==> src/rtl/input_conditioner.sv <==
// Purpose: per-channel synchronizer plus consecutive-stability debounce filter with edge pulses, bounce statistics and a sticky settle-timeout fault.
// Latency: a clean step reaches level_out and the edge pulse SYNC_STAGES+STABLE_CYCLES clock edges after raw_in is first sampled.
// Backpressure: none; every channel samples raw_in on every clock and the pulses are single-cycle, never held.
module input_conditioner #(
    parameter int              N_CH              = 3,
    parameter int              SYNC_STAGES       = 2,
    parameter int              STABLE_CYCLES     = 64,
    parameter int              MAX_SETTLE_CYCLES = 200000,
    parameter logic [N_CH-1:0] RESET_LEVEL       = '0,
    parameter int              BCNT_W            = 8
) (
    input  logic                     clock,
    input  logic                     reset,
    input  logic [N_CH-1:0]          raw_in,
    input  logic [N_CH-1:0]          fault_clear,
    output logic [N_CH-1:0]          level_out,
    output logic [N_CH-1:0]          rise_pulse,
    output logic [N_CH-1:0]          fall_pulse,
    output logic [N_CH-1:0]          settling,
    output logic [N_CH*BCNT_W-1:0]   bounce_count,
    output logic [N_CH-1:0]          unstable_fault
);

    // Counter widths sized so the terminal values are representable.
    localparam int STAB_W   = $clog2(STABLE_CYCLES + 1);
    localparam int SETTLE_W = $clog2(MAX_SETTLE_CYCLES + 1);

    // stab_cnt holds STABLE_CYCLES-1 on the cycle before the commit edge,
    // so the commit happens on the edge where the count would reach STABLE_CYCLES.
    localparam logic [STAB_W-1:0]   STAB_ONE    = STAB_W'(1);
    localparam logic [STAB_W-1:0]   STAB_LAST   = STAB_W'(STABLE_CYCLES - 1);
    localparam logic [SETTLE_W-1:0] SETTLE_ONE  = SETTLE_W'(1);
    localparam logic [SETTLE_W-1:0] SETTLE_MAX  = SETTLE_W'(MAX_SETTLE_CYCLES);
    localparam logic [SETTLE_W-1:0] SETTLE_PRE  = SETTLE_W'(MAX_SETTLE_CYCLES - 1);
    localparam logic [BCNT_W-1:0]   BCNT_ONE    = BCNT_W'(1);
    localparam logic [BCNT_W-1:0]   BCNT_MAX    = '1;

    typedef enum logic {
        ST_STABLE   = 1'b0,
        ST_SETTLING = 1'b1
    } state_e;

    for (genvar g = 0; g < N_CH; g++) begin : g_ch

        logic [SYNC_STAGES-1:0] sync_q;
        logic                   s;

        state_e                 state_q,  state_d;
        logic                   cand_q,   cand_d;
        logic                   level_q,  level_d;
        logic [STAB_W-1:0]      stab_q,   stab_d;
        logic [SETTLE_W-1:0]    settle_q, settle_d;
        logic [BCNT_W-1:0]      bcnt_q,   bcnt_d;
        logic                   rise_q,   rise_d;
        logic                   fall_q,   fall_d;
        logic                   fault_q,  fault_d;
        logic                   fault_set;

        // Shift the asynchronous input through the synchronizer chain.
        always_ff @(posedge clock or negedge reset) begin
            if (!reset) begin
                sync_q <= {SYNC_STAGES{RESET_LEVEL[g]}};
            end else begin
                sync_q <= {sync_q[SYNC_STAGES-2:0], raw_in[g]};
            end
        end

        assign s = sync_q[SYNC_STAGES-1];

        // Debounce FSM and its counters: state register.
        always_ff @(posedge clock or negedge reset) begin
            if (!reset) begin
                state_q  <= ST_STABLE;
                cand_q   <= RESET_LEVEL[g];
                level_q  <= RESET_LEVEL[g];
                stab_q   <= '0;
                settle_q <= '0;
                bcnt_q   <= '0;
                rise_q   <= 1'b0;
                fall_q   <= 1'b0;
                fault_q  <= 1'b0;
            end else begin
                state_q  <= state_d;
                cand_q   <= cand_d;
                level_q  <= level_d;
                stab_q   <= stab_d;
                settle_q <= settle_d;
                bcnt_q   <= bcnt_d;
                rise_q   <= rise_d;
                fall_q   <= fall_d;
                fault_q  <= fault_d;
            end
        end

        // Debounce FSM next-state: track a candidate level until it has been
        // seen for STABLE_CYCLES consecutive samples, counting bounces and
        // settling time along the way.
        always_comb begin
            state_d   = state_q;
            cand_d    = cand_q;
            level_d   = level_q;
            stab_d    = stab_q;
            settle_d  = settle_q;
            bcnt_d    = bcnt_q;
            rise_d    = 1'b0;
            fall_d    = 1'b0;
            fault_set = 1'b0;

            case (state_q)
                ST_STABLE: begin
                    if (s != level_q) begin
                        state_d  = ST_SETTLING;
                        cand_d   = s;
                        stab_d   = STAB_ONE;
                        settle_d = SETTLE_ONE;
                        bcnt_d   = '0;
                    end
                end

                ST_SETTLING: begin
                    if (settle_q != SETTLE_MAX) begin
                        settle_d = settle_q + SETTLE_ONE;
                    end
                    // Asserted on the edge where settle_cnt reaches its limit
                    // and kept asserted while it sits saturated, so a clear
                    // cannot win while the channel is still stuck settling.
                    if (settle_q >= SETTLE_PRE) begin
                        fault_set = 1'b1;
                    end

                    if (s != cand_q) begin
                        cand_d = s;
                        stab_d = STAB_ONE;
                        if (bcnt_q != BCNT_MAX) begin
                            bcnt_d = bcnt_q + BCNT_ONE;
                        end
                    end else if (stab_q == STAB_LAST) begin
                        state_d = ST_STABLE;
                        // A candidate equal to the current level is a
                        // rejected glitch: leave the level alone, no pulse.
                        if (cand_q != level_q) begin
                            level_d = cand_q;
                            rise_d  = cand_q;
                            fall_d  = ~cand_q;
                        end
                    end else begin
                        stab_d = stab_q + STAB_ONE;
                    end
                end

                default: begin
                    state_d = ST_STABLE;
                end
            endcase

            // Sticky fault: set has priority over the synchronous clear.
            if (fault_set) begin
                fault_d = 1'b1;
            end else if (fault_clear[g]) begin
                fault_d = 1'b0;
            end else begin
                fault_d = fault_q;
            end
        end

        assign level_out[g]                     = level_q;
        assign rise_pulse[g]                    = rise_q;
        assign fall_pulse[g]                    = fall_q;
        assign settling[g]                      = (state_q == ST_SETTLING);
        assign bounce_count[g*BCNT_W +: BCNT_W] = bcnt_q;
        assign unstable_fault[g]                = fault_q;
    end

endmodule
==> config.mk <==
export PLATFORM = ihp-sg13g2
export DESIGN_NAME = input_conditioner
export DESIGN_NICKNAME = d
export VERILOG_FILES = /design/src/rtl/input_conditioner.sv
export SDC_FILE = /design/constraint.sdc
export NUM_CORES = 1
export LEC_CHECK = 0
export BUFFER_PORTS_ARGS = -buffer_cell sg13g2_buf_2
export CAP_MARGIN = 20
export CORE_UTILIZATION = 60
export DETAILED_ROUTE_END_ITERATION = 16
export PLACE_DENSITY = 0.85
export SLEW_MARGIN = 20
export SYNTH_ARGS = -nofsm -noshare
export SYNTH_HDL_FRONTEND = slang
export SYNTH_SLANG_ARGS = --single-unit
==> constraint.sdc <==
create_clock -name clock -period 2.2 [get_ports clock]
set_input_delay 0.11 -clock clock [delete_from_list [all_inputs] [get_ports clock]]
set_output_delay 0.11 -clock clock [all_outputs]
set_load 0.01 [all_outputs]
# Yosys cells after proc, flatten, opt, wreduce, memory -nomap -nowiden
# Cells that the tools add are included.
# W data, S select, Z words.
word_totals:
  regBits: 123
  in_bits: 8
  word_cells: 192
op_classes:
  add_sub_neg: 9
  n_lt_le_gt_ge: 3
  eq_ne: 33
  muxes: 90
  bitwise: 9
  n_reduce_logical: 18
op_table:
  columns: ["operator", "count"]
  rows:
  - ["$mux W18", 6]
  - ["$pmux W18 S2", 3]
  - ["$mux W8", 9]
  - ["$mux W7", 9]
  - ["$add A18 B1 Y18 const B", 3]
  - ["$ge A18 B18 Y1 const B", 3]
  - ["$ne A18 B18 Y1 const B", 3]
  - ["$mux W1", 51]
  - ["$pmux W8 S2", 3]
  - ["$pmux W7 S2", 3]
  - ["$add A8 B1 Y8 const B", 3]
  - ["$ne A8 B8 Y1 const B", 3]
  - ["$add A7 B1 Y7 const B", 3]
  - ["$eq A7 B6 Y1 const B", 3]
  - ["$ne A2 B1 Y1 const B", 9]
  - ["$reduce_and A2 Y1", 9]
  - ["$pmux W1 S2", 6]
  - ["$reduce_and A4 Y1", 3]
  - ["$ne A1 B1 Y1", 9]
  - ["$ne A3 B3 Y1 const B", 3]
  - ["$not A1 Y1", 9]
  - ["$reduce_and A3 Y1", 3]
  - ["$ne A2 B2 Y1 const B", 3]
  - ["$reduce_bool A2 Y1", 3]

# Depth between registers and ports, before layout
# Gate-level depths: netlist of the first run.
depth:
  depth_word: 5
  mapped_depth: 8
  mapped_depth_nobuf: 5

# Worst setup path after synthesis of the first run
# Ideal clock, no wire load.
synth_path:
  path_type: "register to register"
  startpoint: "reg g_ch[1].stab_q[0]"
  endpoint: "reg g_ch[1].stab_q[0]"
  setup_ns: 0.122
  arrival_ns: 1.021
  required_time_ns: 2.078
  setup_slack_ns: 1.057
  stages_incl_launch_ff: 6
  path_cell_list: "dfrbpq_1 > buf_8 > nand4_1 > or2_1 > o21ai_1 > mux2_1"
synth_via:
  elab_chain_len: 4
  word_cells_on_any_way: 7
  classes_between: "add/sub (1); eq/ne (2); mux (3); reduce/logical (1)"
synth_lines:
  columns: ["element", "line", "rtl"]
  rows:
  - ["start, declared", "51", "logic [STAB_W-1:0] stab_q, stab_d;"]
  - ["start signal, assigned", "86", "stab_q <= stab_d;"]
  - ["$add A7 B1 Y7", "147", "stab_d = stab_q + STAB_ONE;"]
  - ["$mux W7", "137", "end else if (stab_q == STAB_LAST) begin"]
  - ["$mux W7", "131", "if (s != cand_q) begin"]
  - ["$pmux W7 S2", "109", "case (state_q)"]
# Several ways; a longest one is shown, not always the timed one. The select of a mux whose other input is x is not followed.
# A chain may end at the register's enable or synchronous reset.

# Worst setup path after layout of the first run
layout_path:
  startpoint: "reg g_ch[0].settle_q[2]"
  endpoint: "reg g_ch[0].settle_q[11]"
layout_via:
  elab_chain_len: 3
  word_cells_on_any_way: 6
  classes_between: "add/sub (1); eq/ne (2); mux (2); reduce/logical (1)"
layout_lines:
  columns: ["element", "line", "rtl"]
  rows:
  - ["start, declared", "52", "logic [SETTLE_W-1:0] settle_q, settle_d;"]
  - ["start signal, assigned", "87", "settle_q <= settle_d;"]
  - ["$add A18 B1 Y18 or $ne A18 B18 Y1 (tied branches)", "122, 121", null]
  - ["$mux W18 or $ne A2 B1 Y1 (tied branches)", null, null]
  - ["$pmux W18 S2 or $reduce_and A2 Y1 (tied branches)", null, null]
# Several ways; a longest one is shown, not always the timed one. The select of a mux whose other input is x is not followed.

==> results.tsv, run 1 <==
metric	value	unit
grt_usage	8.62	%
die-area	30100	sq um
power.density	517	nW/um^2
vias	5145	
syn_nets	712	
core	18700	sq um
rsz0062_at_grt	false	
instances_no_fill	794	
rows	36	
cts_buffer_depth	3	
drtIter0Drc	381	
hold_path_class	input pin to flip-flop	
drive_above_1_share	12.6	%
seq_area	6030	sq um
critPathRequiredTime	2.51	ns
max_freq	0.720	GHz
initial_utilization	61.4	%
leakagePower	0.452	uW
hold_buffers	7	
skew	0.0107	ns
netlist_area	11500	sq um
grt_pass1_wl	31000	microns
relSlewSlack	86.6	%
antenna_found_initial	0	
cts.sinks	123	
numPortBuffers	46	
yosys_warnings	1	
end_kind	flip-flop	
tap_cells	0	
overflow	0	
period_needed	1.39	ns
hpwlAfterDp	14100	microns
setup-tns-final	0	ns
endpoint	g_ch[0].settle_q[11]$_DFFE_PN0P_	
cp-startpoint	g_ch[0].settle_q[2]$_DFFE_PN0P_	
root_buffer	buf_4	
yosysUniqueCellTypes	30	
synth-seq-cells	123	
slew_viol_final	0	
max_stage_delay	0.23	ns
setup_viol	0	
multi_input_area	4750	sq um
post_cts_resized	0	
wl	19000	microns
syn_inst	704	
r2r_start	g_ch[0].settle_q[2]$_DFFE_PN0P_	
io_pins	47	
arrival	1.70	ns
synthToLayoutAreaGrowth	10.8	%
vias_per_cell	6.48	
fin_crit_sh	63.1	%
drtPass1Iterations	5	
cts_tree	done	
ctsHtreeMaxLevel	5	
avgRoutedWirePerCell	23.9	microns
die_h	173	microns
cp_slowest_cell	dfrbpq_1	
cts_setup_buffers	0	
r2r_cells	6	
die_w	173	microns
critPathLaunchType	flip-flop	
post-route-drc-count	0	
maxCapViolCount	0	
worst_pin_slew	0.337	ns
place_congestion	0.476	
drt.antenna.violating_nets	0	
status	finished with violations	
hold_violations	0	
numCtsBuffers	49	
drv_fanout	1	
grt_pass1_vias	5020	
grt_max_degree	17	
fillCellCount	857	
peakVddDrop	11.8	mV
ff2ff_setup_slack	0.81	ns
synth-seq-area-share	52.4	%
syn_avg_cell_area	16.3	sq um
clk_latency	0.43	ns
n_antenna_cell	0	
cp_max_fo	6	
final_nets	799	
cp_cell_sequence	and4_1 -> nand2_1 -> buf_1 -> nor3_1 -> and3_1 -> mux2_1	
cts.clk_slew.worst_paths	0.04	ns
critPathKind	flip-flop to flip-flop	
placed_cells	733	
reg2reg_to	g_ch[0].settle_q[11]$_DFFE_PN0P_	
violations	fanout limit	
-- registers in the layout, summed over array words and instances, names as in the netlist --
signal / count
g_ch.settle_q: 54
g_ch.bcnt_q: 24
g_ch.stab_q: 21
g_ch.sync_q: 6
g_ch.cand_q: 3
g_ch.fall_q: 3
g_ch.fault_q: 3
g_ch.level_q: 3
g_ch.rise_q: 3
g_ch.state_q: 3
-- cell usage in the layout (no fill, tap or decap), types with 2 or more instances in the layout --
cell,synthesis,final
a21o_1,6,6
a21oi_1,39,39
a22oi_1,13,13
and2_1,15,15
and3_1,3,3
and4_1,6,6
buf_1,41,41
buf_2,16,47
buf_4,1,33
buf_8,1,16
dfrbpq_1,123,123
dlygate4sd3_1,0,7
inv_1,44,49
mux2_1,10,10
nand2_1,47,47
nand2b_1,6,6
nand3_1,41,41
nand3b_1,2,2
nand4_1,26,26
nor2_1,77,77
nor2b_1,10,10
nor3_1,32,32
nor3_2,2,2
nor4_1,18,18
o21ai_1,47,47
or2_1,6,6
or3_1,8,8
xnor2_1,33,33
xor2_1,29,29
-- final cells by class --
type	instances	area share, %
Clock buffer	49	6.72
Clock inverter	5	0.214
Inverter	45	1.94
Multi-Input combinational cell	477	37.3
Sequential cell	123	47.3
Timing Repair Buffer	95	6.58
-- stage by stage --
stage	util [%]	instance area (sq um)	setup slack [ns]	hold slack, ns	total power (uW)
after floorplan	-	11500	1.06	0.142	4540
after global placement	62.7	11700	0.895	0.184	4810
after detailed placement	62.7	11700	0.830	0.187	4900
after CTS	68.0	12700	0.818	0.131	6620
after global routing	68.0	12700	0.715	0.107	6880
final	68.0	12700	0.811	0.146	6590
-- kinds of logic after synthesis --
group / count (synthesis) / synth area share, %
AND/OR/NAND/NOR: 300 / 23.2
multiplexers: 10 / 1.58
flip-flops: 123 / 52.4
buffers and inverters: 104 / 6.32
AO/OA/AOI/OAI: 105 / 8.67
XOR/XNOR: 62 / 7.82
-- how the worst min path moves through the flow --
stage                                startpoint                           to  slack, ns  depth (start not counted)
CTS                                   raw_in[0]  g_ch[0].sync_q[0]$_DFF_PN0_       0.13                          2
finish                                raw_in[0]  g_ch[0].sync_q[0]$_DFF_PN0_       0.15                          2
global route                          raw_in[2]  g_ch[2].sync_q[0]$_DFF_PN0_       0.11                          2
floorplan                             raw_in[0]  g_ch[0].sync_q[0]$_DFF_PN0_       0.14                          0
detailed placement  g_ch[2].sync_q[0]$_DFF_PN0_  g_ch[2].sync_q[1]$_DFF_PN0_       0.19                          0
global placement    g_ch[1].sync_q[0]$_DFF_PN0_  g_ch[1].sync_q[1]$_DFF_PN0_       0.18                          0
-- worst max-delay path, delay by kind of cell (launching register included) --
kind,cells,cell delay (ns)
simple gates,4,0.73
buf+inv,1,0.16
mux,1,0.16
flops,1,0.23
-- power by group --
| group | total [uW] | switching, uW | internal [uW] |
|---|---|---|---|
| sequential | 3950 | 350 | 3600 |
| combinational | 932 | 479 | 453 |
| clock | 1710 | 629 | 1080 |
-- per-layer routing --
layer   vias to the layer above  wire, microns  GRT usage, %
Metal3                      193           7510          12.1
Metal4                        0           1060         0.299
Metal1                     2657              -             -
Metal5                        -              0             0
Metal2                     2295          10400          23.5
-- synth_stat cells --
master	instances	area, sq um
a21o_1	6	76.2
a21oi_1	39	354
a22oi_1	13	141
and2_1	15	136
and3_1	3	38.1
and4_1	6	87.1
buf_1	41	298
buf_2	16	145
buf_4	1	14.5
buf_8	1	23.6
dfrbpq_1	123	6030
inv_1	44	240
inv_2	1	7.26
mux2_1	10	181
nand2_1	47	341
nand2b_1	6	54.4
nand3_1	41	372
nand3b_1	2	25.4
nand4_1	26	283
nor2_1	77	559
nor2b_1	10	90.7
nor3_1	32	290
nor3_2	2	32.7
nor4_1	18	196
o21ai_1	47	426
or2_1	6	54.4
or2_2	1	10.9
or3_1	8	102
xnor2_1	33	479
xor2_1	29	421
No activity file was read; power rests on OpenSTA's default activity.
==> run 2: changes to the inputs <==
- CORE_UTILIZATION: 60 -> 54
- PLACE_DENSITY: 0.85 -> 0.81
- clock period: 2.2 -> 1.2 ns (I/O delays scaled with it)
==> run 2 against run 1 <==
The flow still finishes with violations (fanout limit). Register-to-register slack got worse by 0.79 ns. Non-clock buffer count rose by 60. Worst hold slack got worse by 0.077 ns. Critical path depth did not move. Largest power group unchanged.
==> results.tsv, run 2 (same netlist as run 1, synthesis figures left out) <==
metric	value	unit	change
cts_tree	done		unchanged
max_freq	0.849	GHz	was 0.720 GHz
cts.clk_slew.worst_paths	0.02	ns	was 0.04 ns
ctsHtreeMaxLevel	5		unchanged
die-area	32700	sq um	was 30100 sq um
die_w	181	microns	was 173 microns
r2r_start	g_ch[0].level_q$_DFFE_PN0P_		was g_ch[0].settle_q[2]$_DFFE_PN0P_
utilization	66.8	%	was 68.0%
power.density	1040	nW/um^2	was 517 nW/um^2
worst_slack	0.0215	ns	was 0.811 ns
numPortBuffers	46		unchanged
initial_utilization	55.1	%	was 61.4%
metal4_length	623	microns	was 1060 microns
ff2ff_setup_slack	0.02	ns	was 0.81 ns
vias	5406		was 5145
reg.largest.list	g_ch.settle_q: 54 flops, g_ch.bcnt_q: 24 flops, g_ch.stab_q: 21 flops		unchanged
final_nets	859		was 799
end_kind	flip-flop		unchanged
drtIter0Drc	417		was 381
critPathLaunchType	flip-flop		unchanged
status	finished with violations		unchanged
clk_latency	0.37	ns	was 0.43 ns
wl	20000	microns	was 19000 microns
grt_pass1_vias	5278		was 5020
drive_above_1_share	15.1	%	was 12.6%
hold_path_class	input pin to async pin		was input pin to flip-flop
critPathRequiredTime	1.45	ns	was 2.51 ns
drt.antenna.violating_nets	0		unchanged
skew	0.00521	ns	was 0.0107 ns
postLayoutCellArea	14000	sq um	was 12700 sq um
largest_register_ffs	54		unchanged
numCtsBuffers	49		unchanged
worst_pin_slew	0.271	ns	was 0.337 ns
reg2reg_to	g_ch[0].settle_q[16]$_DFFE_PN0P_		was g_ch[0].settle_q[11]$_DFFE_PN0P_
leakagePower	0.543	uW	was 0.452 uW
fillCellCount	934		was 857
grt_max_degree	17		unchanged
rows	38		was 36
antenna_found_initial	0		unchanged
cts_buffer_depth	3		unchanged
post-route-drc-count	0		unchanged
grt_usage	8.27	%	was 8.62%
relSlewSlack	89.2	%	was 86.6%
final_common_cell	dfrbpq_1		unchanged
fin_crit_sh	98.2	%	was 63.1%
r2r_cells	6		unchanged
dr_wl_metal3	8010	microns	was 7510 microns
place_congestion	0.490		was 0.476
peakVddDrop	13.0	mV	was 11.8 mV
core	20900	sq um	was 18700 sq um
vias_per_cell	6.33		was 6.48
tap_cells	0		unchanged
overflow	0		unchanged
root_buffer	buf_8		was buf_4
dp_slack	0.0141	ns	was 0.830 ns
place_area	12200	sq um	was 11700 sq um
rsz0062_at_grt	true		was false
synthToLayoutAreaGrowth	21.3	%	was 10.8%
critPathKind	flip-flop to flip-flop		unchanged
drtPass1Iterations	6		was 5
final_cell_mix	dfrbpq_1, buf_1, nor2_1, buf_2, inv_1		was dfrbpq_1, nor2_1, inv_1
slew_viol_final	0		unchanged
hold_violations	0		unchanged
grt_pass1_wl	32500	microns	was 31000 microns
cts.sinks	123		unchanged
whs	0.0689	ns	was 0.146 ns
io_pins	47		unchanged
avgRoutedWirePerCell	23.4	microns	was 23.9 microns
top_register	g_ch.settle_q		unchanged
arrival	1.43	ns	was 1.70 ns
setup_viol	0		unchanged
period_needed	1.18	ns	was 1.39 ns
cp_max_fo	6		unchanged
wl_metal2	11400	microns	was 10400 microns
hpwlAfterDp	14200	microns	was 14100 microns
die_h	181	microns	was 173 microns
maxCapViolCount	0		unchanged
n_antenna_cell	0		unchanged
violations	fanout limit		unchanged
drv_fanout	1		unchanged
[run 2: cell types whose count changed in the layout (fill, tap and decap cells not counted), moves of 4 or more]
cell / change
buf_1: +49
buf_4: -33
buf_2: +10
nor3_2: +4
nor3_1: -4
buf_16: +16
buf_8: +19
[run 2: cell type report]
class | count | area (sq um) | area share, %
clock inverter | 5 | 27.2 | 0.195
sequential | 123 | 6030 | 43.2
clock buffer | 49 | 1500 | 10.8
timing repair buffer | 155 | 1320 | 9.42
multi-input combinational | 477 | 4840 | 34.6
inverter | 45 | 247 | 1.77
[run 2: worst max-delay path by stage]
stage	start	endpoint	slack [ns]	cells after the start
floorplan	g_ch[1].stab_q[0]$_DFFE_PN0P_	g_ch[1].stab_q[0]$_DFFE_PN0P_	0.06	5
global route	g_ch[0].level_q$_DFFE_PN0P_	g_ch[0].settle_q[14]$_DFFE_PN0P_	-0.05	6
CTS	g_ch[0].state_q$_DFF_PN0_	g_ch[0].stab_q[1]$_DFFE_PN0P_	0.0007	6
global placement	g_ch[0].state_q$_DFF_PN0_	g_ch[0].stab_q[1]$_DFFE_PN0P_	0.06	6
detailed placement	g_ch[0].state_q$_DFF_PN0_	g_ch[0].stab_q[1]$_DFFE_PN0P_	0.01	6
finish	g_ch[0].level_q$_DFFE_PN0P_	g_ch[0].settle_q[16]$_DFFE_PN0P_	0.02	6
[run 2: worst max-delay path, cell delays in order (launching register included)]
cell and delay, ns:
dfrbpq_1 0.23, xnor2_1 0.14, nor2b_2 0.13, buf_1 0.14, nor4_1 0.23, xnor2_1 0.14, nor2_1 0.05
[run 2: what timing repair did]
action                                 CTS  global route
hold buffers                             6             0
setup buffers                            0            10
endpoints found under the hold margin    6             0
resized for setup                        0            20
setup endpoints to repair                0            51
[run 2: through the flow]
stage | power (uW) | instances | TNS [ns]
global route | 15100 | 854 | -0.247
global placement | 8900 | 784 | 0
CTS | 14600 | 844 | 0
finish | 14600 | 854 | 0
detailed placement | 9030 | 784 | 0
floorplan | 8320 | 704 | 0
[run 2: layer usage]
layer   part of all wire [%]  up-vias  global-route usage [%]
Metal1                     -     2782                       -
Metal2                    57     2483                    22.5
Metal3                    40      137                    11.8
Metal4                   3.1        4                  0.0273
Metal5                 0.030        -                       0
[run 2: power breakdown]
group	internal (uW)	switching (uW)	total (uW)
combinational	918	1010	1930
clock	3950	1550	5510
sequential	6610	520	7130
total	11500	3090	14600
==> run 3: changes to the inputs <==
- SETUP_SLACK_MARGIN: default -> 0.2
==> run 3 against run 2 <==
The run still ends with fanout limit unresolved. Largest power group unchanged. Critical endpoint unchanged. Critical path type unchanged. Largest cell class unchanged. Sequential cell count stayed put. Die area stayed put. Fmax is 0.38% lower. Design area is 14% higher. Via count is 17% higher. Sequential share of layout area is 4.8 points lower. First-iteration DRC count is 3.8% higher. Register-to-register slack hardly changed.
==> results.tsv, run 3 (same netlist as run 1, synthesis figures left out) <==
metric	value	unit	change
io_pins	47		unchanged
root_buffer	buf_8		unchanged
cp_cell_sequence	xnor2_1 -> nor2b_2 -> buf_8 -> buf_1 -> nor4_2 -> xnor2_1 -> nor2_1		was xnor2_1 -> nor2b_2 -> buf_1 -> nor4_1 -> xnor2_1 -> nor2_1
setup_viol	0		unchanged
grt_pass1_wl	35900	microns	was 32500 microns
cts.sinks	123		unchanged
antenna_found_initial	0		unchanged
reg.largest.list	g_ch.settle_q: 54 flops, g_ch.bcnt_q: 24 flops, g_ch.stab_q: 21 flops		unchanged
reg2reg_to	g_ch[0].settle_q[16]$_DFFE_PN0P_		unchanged
max_stage_delay	0.28	ns	was 0.23 ns
critPathLaunchType	flip-flop		unchanged
violations	fanout limit		unchanged
dr_wl_metal3	9440	microns	was 8010 microns
seq_area	6120	sq um	was 6030 sq um
end_kind	flip-flop		unchanged
ff2ff_setup_slack	0.02	ns	about the same
ctsHtreeMaxLevel	5		unchanged
die-area	32700	sq um	unchanged
hpwlAfterDp	14600	microns	was 14200 microns
peakVddDrop	12.7	mV	was 13.0 mV
skew	0.00490	ns	was 0.00521 ns
wl_metal2	14200	microns	was 11400 microns
avgRoutedWirePerCell	26.8	microns	was 23.4 microns
final_nets	971		was 859
whs_endpoint	g_ch[2].sync_q[0]$_DFF_PN0_		
dp_slack	0.0271	ns	was 0.0141 ns
drv_fanout	1		unchanged
top_register	g_ch.settle_q		unchanged
critPathKind	flip-flop to flip-flop		unchanged
rsz0062_at_grt	true		unchanged
cp_max_fo	5		was 6
hold_path_class	input pin to flip-flop		was input pin to async pin
synthToLayoutAreaGrowth	38.6	%	was 21.3%
instances_no_fill	968		was 854
hold_start	raw_in[2]		
overflow	0		unchanged
slew_viol_final	0		unchanged
cts_tree	done		unchanged
grt_usage	9.16	%	was 8.27%
fillCellCount	735		was 934
rows	38		unchanged
maxCapViolCount	0		unchanged
cpMostUsedCell	xnor2_1		unchanged
wl	26000	microns	was 20000 microns
die_h	181	microns	unchanged
multi_input_area	5320	sq um	was 4840 sq um
cts.clk_slew.worst_paths	0.02	ns	about the same
cts_buffer_depth	3		unchanged
drt.antenna.violating_nets	0		unchanged
place_congestion	0.512		was 0.490
drtIter0Drc	433		was 417
metal4_length	2340	microns	was 623 microns
largest_register_ffs	54		unchanged
final_cell_mix	buf_1, buf_2, dfrbpq_1, nor2_1, buf_8		was dfrbpq_1, buf_1, nor2_1, buf_2, inv_1
initial_utilization	55.1	%	unchanged
crit_family	simple AND/OR/NAND/NOR gates		unchanged
path_buf_inv	2		was 1
placed_cells	784		unchanged
worst_pin_slew	0.254	ns	was 0.271 ns
cp-startpoint	g_ch[0].level_q$_DFFE_PN0P_		unchanged
drtPass1Iterations	5		was 6
numPortBuffers	46		unchanged
arrival	1.42	ns	was 1.43 ns
n_antenna_cell	0		unchanged
relSlewSlack	89.9	%	was 89.2%
whs_path_depth	2		
cp_slowest_cell	nor2b_2		was dfrbpq_1
final_common_cell	buf_1		was dfrbpq_1
grt_max_degree	17		unchanged
drive_above_1_share	33.8	%	was 15.1%
grt_pass1_vias	5767		was 5278
vias	6340		was 5406
hold_violations	0		unchanged
vias_per_cell	6.55		was 6.33
status	finished with violations		unchanged
critPathRequiredTime	1.44	ns	was 1.45 ns
numCtsBuffers	49		unchanged
max_freq	0.845	GHz	was 0.849 GHz
clk_latency	0.37	ns	about the same
fin_crit_sh	98.6	%	was 98.2%
worst_slack	0.0169	ns	was 0.0215 ns
core	20900	sq um	unchanged
power.density	967	nW/um^2	was 1040 nW/um^2
tap_cells	0		unchanged
post-route-drc-count	0		unchanged
leakagePower	0.472	uW	was 0.543 uW
period_needed	1.18	ns	about the same
r2r_start	g_ch[0].level_q$_DFFE_PN0P_		unchanged
die_w	181	microns	unchanged
r2r_cells	7		was 6
==> run 3: changes by cell type in the layout (fill, tap and decap cells not counted), moves of 14 or more <==
cell      change
buf_1        +50
buf_2        +34
buf_8        +22
dfrbpq_1     -48
dfrbpq_2     +48
nand2_1      -14
nand2_2      +14
nor2_1       -18
nor2_2       +18
nor3_1       -19
nor3_2       +19
==> run 3: repair_timing <==
action / in CTS / in global routing
hold buffers: 6 / 1
endpoints found under the hold margin: 6 / 5
pin swaps: 65 / 113
resized for setup: 84 / 132
setup buffers: 61 / 60
endpoints found under the setup margin: 97 / 107
==> run 3: worst register-to-register path, stage delays in order, from the launching register on <==
cell and delay (ns):
dfrbpq_2 0.19, xnor2_1 0.16, nor2b_2 0.28, buf_8 0.14
buf_1 0.09, nor4_2 0.05, xnor2_1 0.09, nor2_1 0.07
==> run 3: area by class of cell <==
cell class	instances	area share (%)
clock buffers	51	9.53
clock inverters	5	0.171
inverters	45	1.60
multi-input cells	477	33.4
flip-flops and latches	123	38.4
repair buffers	267	16.9
==> run 3: worst max path at each step <==
| stage | to | cells past startpoint | slack (ns) |
|---|---|---|---|
| after detailed placement | g_ch[1].settle_q[17]$_DFFE_PN0P_ | 5 | 0.03 |
| after floorplan | g_ch[1].stab_q[0]$_DFFE_PN0P_ | 5 | 0.07 |
| after global routing | g_ch[0].settle_q[16]$_DFFE_PN0P_ | 7 | -0.05 |
| after global placement | g_ch[0].stab_q[1]$_DFFE_PN0P_ | 5 | 0.07 |
| after CTS | g_ch[2].bcnt_q[2]$_DFFE_PN0P_ | 6 | 0.12 |
| final | g_ch[0].settle_q[16]$_DFFE_PN0P_ | 7 | 0.02 |
==> run 3: per-layer routing <==
layer	part of all wire (%)	global-route usage, %	vias to the layer above
Metal5	0.18	0	-
Metal3	36	12.6	390
Metal4	9.0	0.356	9
Metal2	54	25.2	2934
Metal1	-	-	3007
==> run 3: per-stage QoR <==
stage	TNS, ns	util, %	hold WS (ns)	cell area (sq um)	total power (uW)
floorplan	0	-	0.0922	11800	8410
finish	0	76.3	0.160	15900	15400
global placement	0	58.9	0.153	12300	8950
global route	-0.186	76.3	0.131	15900	16000
CTS	0	70.6	0.0231	14700	14900
detailed placement	0	58.9	0.152	12300	9110
==> run 3: report_power, final <==
group	switching, uW	internal [uW]
clock network	1590	3970
logic	1420	1270
registers	474	6690
total	3480	11900
